File: config.mk
export PLATFORM = ihp-sg13g2
export DESIGN_NAME = page_walk_unit
export DESIGN_NICKNAME = d
export VERILOG_FILES = /design/src/rtl/page_walk_pkg.sv /design/src/rtl/page_walk_check.sv /design/src/rtl/page_walk_unit.sv
export SDC_FILE = /design/constraint.sdc
export NUM_CORES = 1
export LEC_CHECK = 0
export BUFFER_PORTS_ARGS = -buffer_cell sg13g2_buf_2
export CORE_ASPECT_RATIO = 0.75
export CORE_MARGIN = 35
export CORE_UTILIZATION = 40
export DETAILED_ROUTE_END_ITERATION = 10
export PLACE_DENSITY = 0.79
export SYNTH_ARGS = -nofsm -noshare
export SYNTH_HDL_FRONTEND = slang
export SYNTH_SLANG_ARGS = --single-unit
export TNS_END_PERCENT = 50
File: constraint.sdc
create_clock -name clock -period 1.3 [get_ports clock]
set_clock_uncertainty 0.2 [all_clocks]
set_input_delay 0.065 -clock clock [delete_from_list [all_inputs] [get_ports clock]]
set_output_delay 0.065 -clock clock [all_outputs]
set_load 0.1 [all_outputs]
File: src/rtl/page_walk_pkg.sv
// Shared types for the 80386 two-level page walker: walk states, entry bit positions, fault code.
// The write-back states exist only when PAGE_WALK_AD_UPDATE_EN is defined.
package page_walk_pkg;

    typedef enum logic [3:0] {
        IDLE,
        PDE_REQ,
        PDE_WAIT,
        PTE_REQ,
        PTE_WAIT,
`ifdef PAGE_WALK_AD_UPDATE_EN
        PDE_UPD,
        PDE_UPD_WAIT,
        PTE_UPD,
        PTE_UPD_WAIT,
`endif
        RESP
    } walk_state_t;

    localparam int ENTRY_P = 0;
    localparam int ENTRY_W = 1;
    localparam int ENTRY_U = 2;
    localparam int ENTRY_A = 5;
    localparam int ENTRY_D = 6;

    // Matches the low three bits of the 80386 page-fault error code.
    typedef struct packed {
        logic us;
        logic wr;
        logic p;
    } fault_code_t;

    function automatic logic pte_needs_update(input logic [31:0] pte, input logic write);
        return !pte[ENTRY_A] || (write && !pte[ENTRY_D]);
    endfunction

    function automatic logic [31:0] pte_with_ad(input logic [31:0] pte, input logic write);
        logic [31:0] r;
        r = pte;
        r[ENTRY_A] = 1'b1;
        if (write) r[ENTRY_D] = 1'b1;
        return r;
    endfunction

endpackage

File: src/rtl/page_walk_check.sv
// Combinational presence and U/S, R/W protection check over a PDE/PTE pair.
module page_walk_check
    import page_walk_pkg::*;
(
    input  logic [31:0] pde,
    input  logic [31:0] pte,
    input  logic        req_write,
    input  logic        req_user,
    output logic        fault,
    output fault_code_t fault_code
);

    logic unused_entry_bits;
    assign unused_entry_bits = ^{pde[31:3], pte[31:3]};

    always_comb begin
        fault         = 1'b0;
        fault_code.us = req_user;
        fault_code.wr = req_write;
        fault_code.p  = 1'b1;
        if (!pde[ENTRY_P] || !pte[ENTRY_P]) begin
            fault        = 1'b1;
            fault_code.p = 1'b0;
        end else if (req_user && !(pde[ENTRY_U] && pte[ENTRY_U])) begin
            fault = 1'b1;
        end else if (req_user && req_write && !(pde[ENTRY_W] && pte[ENTRY_W])) begin
            fault = 1'b1;
        end
    end

endmodule

File: src/rtl/page_walk_unit.sv
// 80386 page-table walker: PDE/PTE reads over a single-outstanding memory port.
// Define PAGE_WALK_AD_UPDATE_EN to write back Accessed/Dirty bits after a good walk.
module page_walk_unit
    import page_walk_pkg::*;
(
    input  logic        clock,
    input  logic        reset,
    input  logic        paging_enable,
    input  logic [19:0] pdbr,
    input  logic        req_valid,
    output logic        req_ready,
    input  logic [31:0] req_linear_address,
    input  logic        req_write,
    input  logic        req_user,
    output logic        rsp_valid,
    output logic [31:0] rsp_physical_address,
    output logic        rsp_fault,
    output logic [2:0]  rsp_fault_code,
    output logic        mem_req_valid,
    input  logic        mem_req_ready,
    output logic [31:0] mem_address,
    output logic        mem_write,
    output logic [31:0] mem_wdata,
    input  logic        mem_rsp_valid,
    input  logic [31:0] mem_rdata
);

    walk_state_t state, state_next;

    logic [31:0] lin_q;
    logic [19:0] pdbr_q;
    logic        write_q;
    logic        user_q;
    logic [31:0] pde_q;
    logic [31:0] phys_q;
    logic        fault_q;
    logic [2:0]  code_q;

    logic        chk_fault;
    fault_code_t chk_code;
    logic [31:0] pde_address;
    logic [31:0] pte_address;

    assign pde_address = {pdbr_q, lin_q[31:22], 2'b00};
    assign pte_address = {pde_q[31:12], lin_q[21:12], 2'b00};

    // During PTE_WAIT the PTE is taken straight off the read data bus.
    page_walk_check u_check (
        .pde        (pde_q),
        .pte        (mem_rdata),
        .req_write  (write_q),
        .req_user   (user_q),
        .fault      (chk_fault),
        .fault_code (chk_code)
    );

`ifdef PAGE_WALK_AD_UPDATE_EN
    logic [31:0] pte_q;

    always_ff @(posedge clock) begin
        if (state == PTE_WAIT && mem_rsp_valid) pte_q <= mem_rdata;
    end
`endif

    always_ff @(posedge clock or posedge reset) begin
        if (reset) state <= IDLE;
        else       state <= state_next;
    end

    always_comb begin
        state_next    = state;
        mem_req_valid = 1'b0;
        mem_address   = 32'h0;
        mem_write     = 1'b0;
        mem_wdata     = 32'h0;
        case (state)
            IDLE: if (req_valid) state_next = paging_enable ? PDE_REQ : RESP;
            PDE_REQ: begin
                mem_req_valid = 1'b1;
                mem_address   = pde_address;
                if (mem_req_ready) state_next = PDE_WAIT;
            end
            PDE_WAIT: if (mem_rsp_valid) state_next = mem_rdata[ENTRY_P] ? PTE_REQ : RESP;
            PTE_REQ: begin
                mem_req_valid = 1'b1;
                mem_address   = pte_address;
                if (mem_req_ready) state_next = PTE_WAIT;
            end
`ifdef PAGE_WALK_AD_UPDATE_EN
            PTE_WAIT: if (mem_rsp_valid) begin
                if (chk_fault)                               state_next = RESP;
                else if (!pde_q[ENTRY_A])                    state_next = PDE_UPD;
                else if (pte_needs_update(mem_rdata, write_q)) state_next = PTE_UPD;
                else                                         state_next = RESP;
            end
            PDE_UPD: begin
                mem_req_valid = 1'b1;
                mem_write     = 1'b1;
                mem_address   = pde_address;
                mem_wdata     = pde_q | (32'h1 << ENTRY_A);
                if (mem_req_ready) state_next = PDE_UPD_WAIT;
            end
            PDE_UPD_WAIT: if (mem_rsp_valid)
                state_next = pte_needs_update(pte_q, write_q) ? PTE_UPD : RESP;
            PTE_UPD: begin
                mem_req_valid = 1'b1;
                mem_write     = 1'b1;
                mem_address   = pte_address;
                mem_wdata     = pte_with_ad(pte_q, write_q);
                if (mem_req_ready) state_next = PTE_UPD_WAIT;
            end
            PTE_UPD_WAIT: if (mem_rsp_valid) state_next = RESP;
`else
            PTE_WAIT: if (mem_rsp_valid) state_next = RESP;
`endif
            RESP:    state_next = IDLE;
            default: state_next = IDLE;
        endcase
    end

    always_ff @(posedge clock) begin
        if (state == IDLE && req_valid) begin
            lin_q   <= req_linear_address;
            pdbr_q  <= pdbr;
            write_q <= req_write;
            user_q  <= req_user;
        end
        if (state == PDE_WAIT && mem_rsp_valid) pde_q <= mem_rdata;
    end

    // The response is settled at the last read; write-backs never change it.
    always_ff @(posedge clock or posedge reset) begin
        if (reset) begin
            phys_q  <= 32'h0;
            fault_q <= 1'b0;
            code_q  <= 3'b000;
        end else begin
            case (state)
                IDLE: if (req_valid && !paging_enable) begin
                    phys_q  <= req_linear_address;
                    fault_q <= 1'b0;
                    code_q  <= 3'b000;
                end
                PDE_WAIT: if (mem_rsp_valid && !mem_rdata[ENTRY_P]) begin
                    phys_q  <= 32'h0;
                    fault_q <= 1'b1;
                    code_q  <= {user_q, write_q, 1'b0};
                end
                PTE_WAIT: if (mem_rsp_valid) begin
                    phys_q  <= chk_fault ? 32'h0 : {mem_rdata[31:12], lin_q[11:0]};
                    fault_q <= chk_fault;
                    code_q  <= chk_code;
                end
                default: ;
            endcase
        end
    end

    assign req_ready            = (state == IDLE);
    assign rsp_valid            = (state == RESP);
    assign rsp_physical_address = phys_q;
    assign rsp_fault            = fault_q;
    assign rsp_fault_code       = code_q;

endmodule

### After elaboration in Yosys (flattened, before gate mapping)

Index checks and enable logic that the tools add are counted.

| word-level totals | value |
|---|---|
| logic and storage cells | 68 |
| output and inout bits | 104 |
| bits of input ports | 92 |
| register bits after elaboration | 126 |

| operators by class | value |
|---|---|
| eq/ne operators | 12 |
| reductions and logical operators | 20 |
| mux-type cells | 27 |

Operators by type and width:

| kind | number |
|---|---|
| $mux 32 | 4 |
| $pmux 32 s3 | 1 |
| $pmux 32 s2 | 1 |
| $mux 4 | 5 |
| $pmux 4 s5 | 1 |
| $mux 3 | 5 |
| $ne 2x2->1 const B | 5 |
| $logic_and 1x1->1 | 9 |
| $pmux 3 s3 | 1 |
| $eq 4x2->1 const B | 2 |
| $eq 4x3->1 const B | 2 |
| $mux 1 | 8 |
| $logic_not 1->1 | 5 |
| $reduce_and 5->1 | 1 |
| $eq 4x1->1 const B | 1 |
| $logic_not 4->1 | 1 |
| $ne 2x1->1 const B | 2 |
| $reduce_and 4->1 | 1 |
| $pmux 1 s3 | 1 |
| $reduce_bool 3->1 | 1 |
| $reduce_or 2->1 | 1 |
| $logic_or 1x1->1 | 1 |

### Logic depth before layout (Yosys ltp)

Gate-level depths: netlist of the first run.

| depth | value |
|---|---|
| depth in word-level cells | 9 |
| mapped depth | 8 |
| gate-level depth less buffers | 4 |

### Modules after synthesis

From an unflattened synthesis of the first run, not the netlist that was laid out.

| second synthesis, totals | value |
|---|---|
| cells, all modules | 571 |
| area total of the unflattened synthesis | 11,581.8 um^2 |

By module, submodules not included:

| module | sequential area each (um^2) | times used | area an instance (um^2) | cells each |
|---|---|---|---|---|
| page_walk_unit | 6,123.6 | 1 | 11,507.4 | 563 |
| page_walk_check | 0.0 | 1 | 74.4 | 8 |

### Worst setup path after synthesis of the first run

Ideal clock, no wire load.

| path | value |
|---|---|
| path type | reg2reg |
| from | reg state[2] |
| to | reg pdbr_q[10] |
| clock period less this slack | 1.620 ns |
| buffers on the path | 3 |
| library setup time | 0.118 ns |
| setup slack | -0.320 ns |
| stages on the path, launching flop included | 7 |
| data required time | 0.982 ns |
| data arrival time | 1.302 ns |
| cell sequence | dfrbpq_1 -> buf_8 -> nor3_2 -> nand2_1 -> buf_2 -> buf_2 -> mux2_1 |

| on the way | value |
|---|---|
| word-level cells in the longest chain between the ends | 2 |

RTL lines:

| element | line | text |
|---|---|---|
| start, declared | page_walk_unit.sv:28 | `walk_state_t state, state_next;` |
| start signal, assigned | page_walk_unit.sv:67 | `else state <= state_next;` |
| $logic_not 4->1 | n/a |  |
| named net req_ready | page_walk_unit.sv:11 | `output logic req_ready,` |
| $logic_and 1x1->1 | page_walk_unit.sv:122 | `if (state == IDLE && req_valid) begin` |
| end signal, assigned | page_walk_unit.sv:124 | `pdbr_q <= pdbr;` |
| end, declared | page_walk_unit.sv:31 | `logic [19:0] pdbr_q;` |

The timed path passes the listed nets, and every way through them passes these cells.
A chain may end at the register's enable or synchronous reset.

### Worst setup path after layout of the first run

| path | value |
|---|---|
| from | reg state[1] |
| to | reg phys_q[14], in the netlist rsp_physical_address[14] |

| on the way | value |
|---|---|
| word-level cells in the longest chain between the ends | 3 |
| elaborated cells on any way between the ends | 9 |
| classes of those cells | 5 x eq/ne; 1 x mux; 3 x reduce/logical |

RTL lines:

| element | line | text |
|---|---|---|
| $eq 4x2->1 (tied with other cells) | page_walk_unit.sv:138 | `case (state)` |
| $ne 2x1->1 (no source line) (tied with other cells) | n/a |  |
| $reduce_and 4->1 (no source line) | n/a |  |
| end signal, assigned | page_walk_unit.sv:140 | `phys_q <= req_linear_address;` |
| end signal, assigned | page_walk_unit.sv:150 | `phys_q <= chk_fault ? 32'h0 : {mem_rdata[31:12], lin_q[11:0]};` |
| end, declared | page_walk_unit.sv:35 | `logic [31:0] phys_q;` |

Several ways; a longest one is shown, not always the timed one.

==> reports/metrics.yaml, run 1 <==
run_status: "complete, but fails checks"
violations: "max-fanout violations, negative setup slack"
cts_buffer_depth: 3
floorplan.die.height_um: 211
numCtsBuffers: 49
max_clock_freq_mhz: 645
cellInternalPower_mw: 15.7
fin_total_pwr_mw: 24.7
worst_endpoint_data_arrival_time_ns: 1.56
placed_cells: 943
numClockSinks: 116
p_per_area_mw_per_mm2: 1310
grt_overflow_total: 0
detailroute.via_count: 6556
gp_routability_congestion: 0.548
worstSkewPairLatency_ns: 0.36
highest_count_cells_in_the_layout_ignoring_fill_and_taps: "137 x buf_2, 113 x dfrbpq_1, 99 x inv_1, 82 x dlygate4sd3_1, 77 x tiehi"
fraction_of_final_layout_cells_sized_beyond_drive_strength_1_pct: 35.6
grt_pass1_vias: 6325
global_route.usage.total_pct: 8.38
grt_pass1_wl_um: 50800
synth_cells: 661
route.detailed.wl_per_inst_um: 35.9
final_util_pct: 73.9
max_fanout_violation_count: 1
final.setup.worst_slack_ns: -0.250
finish.net_count: 1197
slew-limit-headroom_pct: 89.2
ios: 196
grt_setup_unrepaired: "true"
worst-r2r-cell-count: 8
leakage_nw: 671
layout_commonest_cell: "buf_2"
fin_crit_share_pct: 119
maxCapViolations: 0
worst-endpoint-required_ns: 1.31
final-hold-violation-count: 0
critical_path.max_fanout: 8
grt_antenna_before_repair: 0
power.switching_fraction_pct: 36.4
syn_avg_cell_area_um2: 16.1
synth-seq-cells: 116
dr.first_iter.drc_count: 701
layout.filler_cells: 956
floorplan.rows: 36
start_util_pct: 41.6
worst_setup_hold_path_clk_slew_ns: 0.03
grt_start_max_net_pins: 17
rr_startpoint: "state[1]"
tritoncts: "built"
hpwlAfterDp_um: 25900
r2r_setup_slack_ns: -0.25
yosysWarnings: 1
fin_worst_hold_slack_ns: 0.0549
worstSetupEndpointType: "flip-flop"
instances_no_fill: 1115
ant_nets: 0
post-route-drc-count: 0
seq_power_share_pct: 32.2
die_area_mm2: 0.0546
hp-class: "input port to flip-flop"
holdPathEnd: "pdbr_q[11]"
final_period_minus_worst_setup_slack_ns: 1.55
setup_viol: 91
area_growth_pct: 77.7
syn-cell-area_mm2: 0.0107
synth.distinct_cells: 31
ys_seq_area_share_pct: 53.3
timing.final.max_slew_violations: 0
fp.dieW_um: 258
worst_hold_path.num_cells: 3
p_switching_mw: 8.99
relative_contribution_of_combinational_cells_to_total_power_pct: 46.8
postRouteWirelength_um: 40000
clock_tree_root_driver_cell: "buf_8"
clock_tree.htree_level_count: 5
timing.rr.end: "rsp_physical_address[14]"
detailedRoute.firstPassIterationCount: 7
vdd_ir_drop_max_uv: 34400
portBuffers: 151
timing_worst_slew_pin_value_ns: 0.272
num_tap_cells: 0
worst_setup_path_start_kind: "flip-flop"
min_from: "pdbr[11]"
critical_path_class: "flip-flop to flip-flop"
coreArea_mm2: 0.0256
routed_via_density: 5.88
clkPwrFrac_pct: 21.0
n_antenna_cell: 0
## logic make-up (layout without fill, tap and decap cells)
| family | count (synthesis) | after routing | share of synthesized area, % |
|---|---|---|---|
| xor+xnor | 2 | 2 | 0.273 |
| mux | 28 | 28 | 4.77 |
| other cells | 2 | 112 | 0.136 |
| simple gates | 174 | 174 | 12.9 |
| compound gates | 160 | 160 | 16.0 |
| flops | 116 | 116 | 53.3 |
| buf+inv | 179 | 523 | 12.5 |
## routing by layer
layer | vias up | routed length, um | share of wire (%) | track usage, %
Metal3 | 434 | 15700 | 39 | 12.6
Metal4 | 2 | 3600 | 9.0 | 0.186
Metal1 | 3060 | - | - | -
Metal5 | - | 15 | 0.037 | 0
Metal2 | 3060 | 20700 | 52 | 21.6
## cell type report
cell class | count | area (um^2) | area share [%]
clock buffer | 49 | 1500 | 7.95
clock inverter | 12 | 65.3 | 0.345
inverter | 90 | 510 | 2.69
multi-input combinational | 364 | 4010 | 21.2
sequential | 116 | 5690 | 30.0
tie | 112 | 813 | 4.29
timing repair buffer | 372 | 6340 | 33.5
## per-stage QoR
step | worst slack [ns] | cell area [um^2] | setup TNS, ns
2_1_floorplan | -0.294 | 11700 | -20.93
3_3_place_gp | -0.0734 | 14400 | -1.29
3_5_place_dp | -0.137 | 14400 | -3.90
4_1_cts | -0.146 | 18300 | -6.31
6_report | -0.250 | 18900 | -10.45
5_1_grt | -0.281 | 18900 | -13.10
## power groups by stage
| stage | clock [mW] | sequential (mW) | combinational [mW] |
|---|---|---|---|
| after floorplan | 0 | 9.44 | 4.26 |
| after global placement | 0 | 7.76 | 8.96 |
| after detailed placement | 0 | 7.83 | 9.15 |
| after CTS | 5.12 | 7.85 | 10.5 |
| after global routing | 5.38 | 8.07 | 12.1 |
| final | 5.18 | 7.97 | 11.6 |
## critical path, stage by stage (launching register included)
cell and delay (ns):
dfrbpq_2 0.23, buf_8 0.10, buf_1 0.09, nand2b_2 0.14, nor2_2 0.13, buf_8 0.12, buf_16 0.08, nand3_1 0.13
a22oi_1 0.17
## timing repair
item | CTS | global route
hold endpoints to repair | 122 | 0
setup endpoints to repair | 113 | 123
pin swaps | 45 | 59
setup buffers | 9 | 21
resized for setup | 130 | 67
hold buffers | 82 | 0
## worst max-delay path by stage
stage	end	cells after the start	from	slack, ns
6_report	rsp_physical_address[14]	8	state[1]	-0.25
5_1_grt	rsp_physical_address[14]	8	state[1]	-0.28
4_1_cts	rsp_valid	5	state[1]	-0.15
3_5_place_dp	rsp_physical_address[5]	7	state[2]	-0.14
3_3_place_gp	rsp_physical_address[13]	7	state[2]	-0.07
2_1_floorplan	lin_q[10]	8	state[1]	-0.29
## synthesized netlist by cell type, drive strengths merged
| cell | instances | share of area, % |
|---|---|---|
| nand2 | 119 | 8.1 |
| dfrbpq | 116 | 53 |
| inv | 90 | 4.7 |
| buf | 89 | 7.9 |
| o21ai | 55 | 4.7 |
| a21oi | 35 | 3.0 |
| a22oi | 35 | 3.6 |
| a221oi | 33 | 4.5 |
| nand3 | 32 | 2.7 |
| mux2 | 28 | 4.8 |
| nor2 | 6 | 0.44 |
| and2 | 5 | 0.43 |
| nor2b | 3 | 0.32 |
| nor3 | 3 | 0.32 |
| a21o | 2 | 0.24 |
| nand2b | 2 | 0.17 |
| nand4 | 2 | 0.20 |
| or2 | 2 | 0.17 |
| xor2 | 2 | 0.27 |
| tiehi | 1 | 0.068 |
| tielo | 1 | 0.068 |
## flip-flops by register name, indices dropped and copies added (netlist names)
signal                count
rsp_physical_address     32
write_q                   1
rsp_fault                 1
state                     3
pde_q                    23
rsp_fault_code            3
lin_q                    32
user_q                    1
pdbr_q                   20
Note: power is estimated with default switching activity, not from simulation.
==> inputs of run 2 (changes only) <==
GPL_TIMING_DRIVEN = 0   (was unset)
PLACE_DENSITY = 0.77   (was 0.79)
clock period = 1.6 ns   (was 1.3 ns; I/O delays follow)
==> run 2 against run 1 <==
Global-route usage increased by 0.80 points. Count of clock-buffer cells in the layout unchanged. First-iteration DRC count is 28% lower. The run still ends with max-fanout violations, negative setup slack unresolved. Sequential share of layout area increased by 2.5 points. Via count down 1.4%. Die area unchanged. Non-clock buffer count up 22. Largest cell class is now sequential cells.
==> reports/metrics.yaml, run 2 (synthesis gave the netlist of run 1 again) <==
fraction_of_final_layout_cells_sized_beyond_drive_strength_1_pct: 27.6
clock_tree.htree_level_count: 5
grt_overflow_total: 0
slew-limit-headroom_pct: 88.6
fp.dieW_um: 258
num_tap_cells: 0
vdd_ir_drop_max_uv: 18900
timing.setup.tns_ns: -0.000973
detailroute.via_count: 6467
grt_pass1_vias: 6544
postRouteWirelength_um: 39600
portBuffers: 151
worst_setup_path_start_kind: "flip-flop"
area_growth_pct: 63.7
numClockSinks: 116
grt_antenna_before_repair: 0
cpMostUsedCell: "buf_8"
finish.net_count: 1219
start_util_pct: 41.6
leakage_nw: 695
fin_total_pwr_mw: 18.6
final-hold-violation-count: 0
route.detailed.wl_per_inst_um: 34.8
fin_crit_share_pct: 100
worst-endpoint-required_ns: 1.32
fin_worst_hold_slack_ns: 0.0717
layout.filler_cells: 1129
route.top_layer_used: "Metal5"
routed_via_density: 5.69
hp-class: "input port to flip-flop"
grt_pass1_wl_um: 54700
timing_worst_slew_pin_value_ns: 0.285
n_antenna_cell: 0
path_delay_family: "buffers and inverters"
worstPathBufferInverterCount: 5
grt_start_max_net_pins: 17
timing.final.max_slew_violations: 0
floorplan.rows: 36
final_period_minus_worst_setup_slack_ns: 1.60
grt_setup_unrepaired: "true"
ios: 196
run_status: "complete, but fails checks"
violations: "max-fanout violations, negative setup slack"
ant_nets: 0
detailedRoute.firstPassIterationCount: 5
worstSkewPairLatency_ns: 0.36
worstSetupEndpointType: "primary output"
tritoncts: "built"
worst_setup_hold_path_clk_slew_ns: 0.02
routed_metal2_length_um: 20300
clock_tree_root_driver_cell: "buf_8"
max_clock_freq_mhz: 625
hpwlAfterDp_um: 28100
critical_path.max_fanout: 8
final.setup.worst_slack_ns: -0.000973
cts_buffer_depth: 3
floorplan.die.height_um: 211
metal4_wirelength_um: 2180
metal3WireLength_um: 17000
max_fanout_violation_count: 1
global_route.usage.total_pct: 9.18
gp_routability_congestion: 0.564
timing.critical_path.slowest_cell_delay_ns: 0.18
worst_endpoint_data_arrival_time_ns: 1.32
p_per_area_mw_per_mm2: 1070
post-route-drc-count: 0
die_area_mm2: 0.0546
crit_path_top_delay_cell: "dfrbpq_1"
coreArea_mm2: 0.0256
highest_count_cells_in_the_layout_ignoring_fill_and_taps: "157 x buf_2, 115 x dfrbpq_1, 113 x nand2_1, 100 x inv_1, 88 x dlygate4sd3_1"
setup_viol: 1
dr.first_iter.drc_count: 503
layout_commonest_cell: "buf_2"
numCtsBuffers: 49
critical_path_class: "flip-flop to primary output"
cp_cell_sequence: "buf_8 -> inv_4 -> buf_1 -> buf_8 -> nand2_1 -> a21oi_2 -> buf_8"
maxCapViolations: 0
run 2: tightest hold or removal path, delay by kind of cell:
| family | cells | cell delay [ns] |
|---|---|---|
| mux | 1 | 0.08 |
| buf+inv | 2 | 0.41 |
run 2: what timing repair did:
action | in CTS | in global routing
gates resized for setup | 130 | 39
hold buffers | 88 | 0
hold endpoints to repair | 117 | 0
setup buffers | 5 | 7
pin swaps | 5 | 8
endpoints found under the setup margin | 88 | 79
run 2: through the flow:
step	cells	worst slack, ns	cell area, um^2	utilization, %
2_1_floorplan	771	-0.0103	11500	-
3_3_place_gp	922	0.000566	12900	50.3
3_5_place_dp	976	-0.210	13300	51.8
4_1_cts	1130	0.00252	17100	66.9
5_1_grt	1137	-0.0723	17400	68.1
6_report	1137	-0.000973	17400	68.1
run 2: final cells by class:
type / instances / area (um^2) / area share [%]
multi-input cells: 364 / 3780 / 21.7
flip-flops and latches: 116 / 5680 / 32.6
repair buffers: 305 / 4030 / 23.1
tie cells: 112 / 813 / 4.66
clock buffers: 49 / 1500 / 8.62
plain buffers: 89 / 1060 / 6.07
clock inverters: 12 / 65.3 / 0.374
inverters: 90 / 508 / 2.91
run 2: worst paths after layout:
check                         start                        to  slack [ns]  cells after the start
min reg2reg                lin_q[0]                  lin_q[0]        0.08                      2
max in group asynchronous     reset  rsp_physical_address[17]        0.52                      5
min in group asynchronous     reset  rsp_physical_address[18]        0.36                      4
min                        req_user                    user_q        0.07                      3
max                        state[1]            mem_address[2]      -0.001                      7
max reg2reg                state[2]  rsp_physical_address[17]        0.03                      8
run 2: layer usage:
layer | vias to the layer above | global-route usage [%]
Metal3 | 295 | 14.6
Metal5 | - | 0.0827
Metal4 | 6 | 0.699
Metal1 | 3103 | -
Metal2 | 3063 | 22.1
run 2: power breakdown:
part / total [mW] / internal [mW] / switching, mW
Sequential: 6.33 / 5.84 / 0.497
Combinational: 8.01 / 2.78 / 5.23
Clock: 4.24 / 2.98 / 1.25
==> inputs of run 3 (changes only) <==
PLACE_DENSITY = 0.76   (was 0.77)
SYNTH_HIERARCHICAL = 1   (was unset)
==> run 3 against run 2 <==
The run still ends with max-fanout violations, negative setup slack unresolved. Total power rose by 12%. Critical path depth did not move. Combinational power rose by 27%. Synthesized cell count fell by 16%. Area after synthesis rose by 3.0%. Sequential power rose by 2%. Highest routed layer unchanged.
==> reports/metrics.yaml, run 3 <==
run_status: "complete, but fails checks"
violations: "max-fanout violations, negative setup slack"
clock_tree_root_driver_cell: "buf_8"
gp_routability_congestion: 0.566
start_util_pct: 41.1
finish.net_count: 1123
fraction_of_final_layout_cells_sized_beyond_drive_strength_1_pct: 33.5
global_route.usage.total_pct: 8.05
area_growth_pct: 68.1
coreArea_mm2: 0.0267
critical_path_class: "flip-flop to primary output"
yosysWarnings: 4
detailroute.via_count: 5753
numCtsBuffers: 49
slew-limit-headroom_pct: 89.8
ant_nets: 0
worstSetupEndpointType: "primary output"
worst-endpoint-required_ns: 1.32
postRouteWirelength_um: 36000
leakage_nw: 743
dr.first_iter.drc_count: 315
fin_crit_share_pct: 105
tritoncts: "built"
fp.dieW_um: 261
setup_viol: 27
route.detailed.wl_per_inst_um: 34.6
critical_path.max_fanout: 8
num_tap_cells: 0
die_area_mm2: 0.0558
route.top_layer_used: "Metal5"
post-route-drc-count: 0
layout_commonest_cell: "buf_2"
worst_setup_path_start_kind: "flip-flop"
floorplan.die.height_um: 213
metal4_wirelength_um: 1240
cts_buffer_depth: 3
p_per_area_mw_per_mm2: 1130
worst_endpoint_data_arrival_time_ns: 1.40
syn-cell-area_mm2: 0.0110
final-hold-violation-count: 0
portBuffers: 151
final_period_minus_worst_setup_slack_ns: 1.68
floorplan.rows: 37
highest_count_cells_in_the_layout_ignoring_fill_and_taps: "140 x buf_2, 112 x mux2_1, 112 x dfrbpq_1, 88 x dlygate4sd3_1, 83 x buf_8"
final_design_area_no_fill_mm2: 0.0185
dpl-instance-area_mm2: 0.0135
timing.final.max_slew_violations: 0
max_clock_freq_mhz: 596
syn_avg_cell_area_um2: 19.9
vdd_ir_drop_max_uv: 15600
timing_worst_slew_pin_value_ns: 0.256
worst_setup_hold_path_clk_slew_ns: 0.03
final.setup.worst_slack_ns: -0.0783
detailedRoute.firstPassIterationCount: 4
worstSkewPairLatency_ns: 0.37
routed_metal2_length_um: 19500
grt_overflow_total: 0
grt_setup_unrepaired: "true"
numClockSinks: 116
grt_pass1_vias: 5932
max_fanout_violation_count: 1
placement.setup.worst_slack_ns: -0.755
fin_worst_hold_slack_ns: 0.0639
grt_antenna_before_repair: 0
hpwlAfterDp_um: 25800
clock_tree.htree_level_count: 5
grt_start_max_net_pins: 17
synth_cells: 553
ios: 196
routed_via_density: 5.53
hp-class: "input port to flip-flop"
maxCapViolations: 0
grt_pass1_wl_um: 49300
n_antenna_cell: 0
metal3WireLength_um: 15300
[run 3: where the power goes]
part	switching, mW	internal (mW)	total [mW]
sequential	0.549	5.93	6.48
clock	1.22	2.98	4.20
combinational	5.67	4.50	10.2
[run 3: final cells by class]
class	instances	area [um^2]
Clock buffer	49	1500
Buffer	81	1380
Clock inverter	12	65.3
Sequential cell	116	5690
Multi-Input combinational cell	345	4390
Inverter	8	72.6
Timing Repair Buffer	318	4540
Tie cell	112	813
Fill cell	1122	8260
[run 3: path summary, 6_finish.rpt]
| path | depth (start not counted) | start | endpoint | slack [ns] |
|---|---|---|---|---|
| worst max register to register | 9 | state[1] | rsp_physical_address[26] | 0.01 |
| worst min-delay path | 3 | pdbr[16] | pdbr_q[16] | 0.06 |
| max in group asynchronous | 6 | reset | rsp_physical_address[20] | 0.30 |
| worst min register to register | 1 | rsp_physical_address[5] | rsp_physical_address[5] | 0.11 |
| min in group asynchronous | 4 | reset | rsp_physical_address[9] | 0.33 |
| worst max-delay path | 7 | state[1] | mem_address[12] | -0.08 |
[run 3: stage by stage]
stage	total power, mW	utilization, %	TNS, ns	instances
2_1_floorplan	12.3	-	-0.880	663
3_3_place_gp	13.8	49.3	0	814
3_5_place_dp	14.2	50.6	-37.64	862
4_1_cts	20.2	67.0	-2.21	1021
5_1_grt	21.6	69.1	-3.87	1041
6_report	20.9	69.1	-1.11	1041
[run 3: routing by layer]
layer / vias to the layer above / GRT usage, %
Metal1: 2869 / -
Metal2: 2684 / 19.8
Metal3: 198 / 12.9
Metal4: 2 / 0.261
Metal5: - / 0
[run 3: worst max-delay path: stages (launching register included)]
cell	delay, ns
dfrbpq_2	0.20
buf_16	0.08
inv_2	0.06
buf_1	0.14
buf_2	0.16
nand2_1	0.12
a21oi_2	0.13
buf_8	0.13
[run 3: what timing repair did]
action                                 in CTS  in global routing
pin swaps                                  15                 16
setup buffers                               9                 21
setup endpoints to repair                 115                 76
endpoints found under the hold margin     116                  0
resized for setup                         193                 58
hold buffers                               89                  0
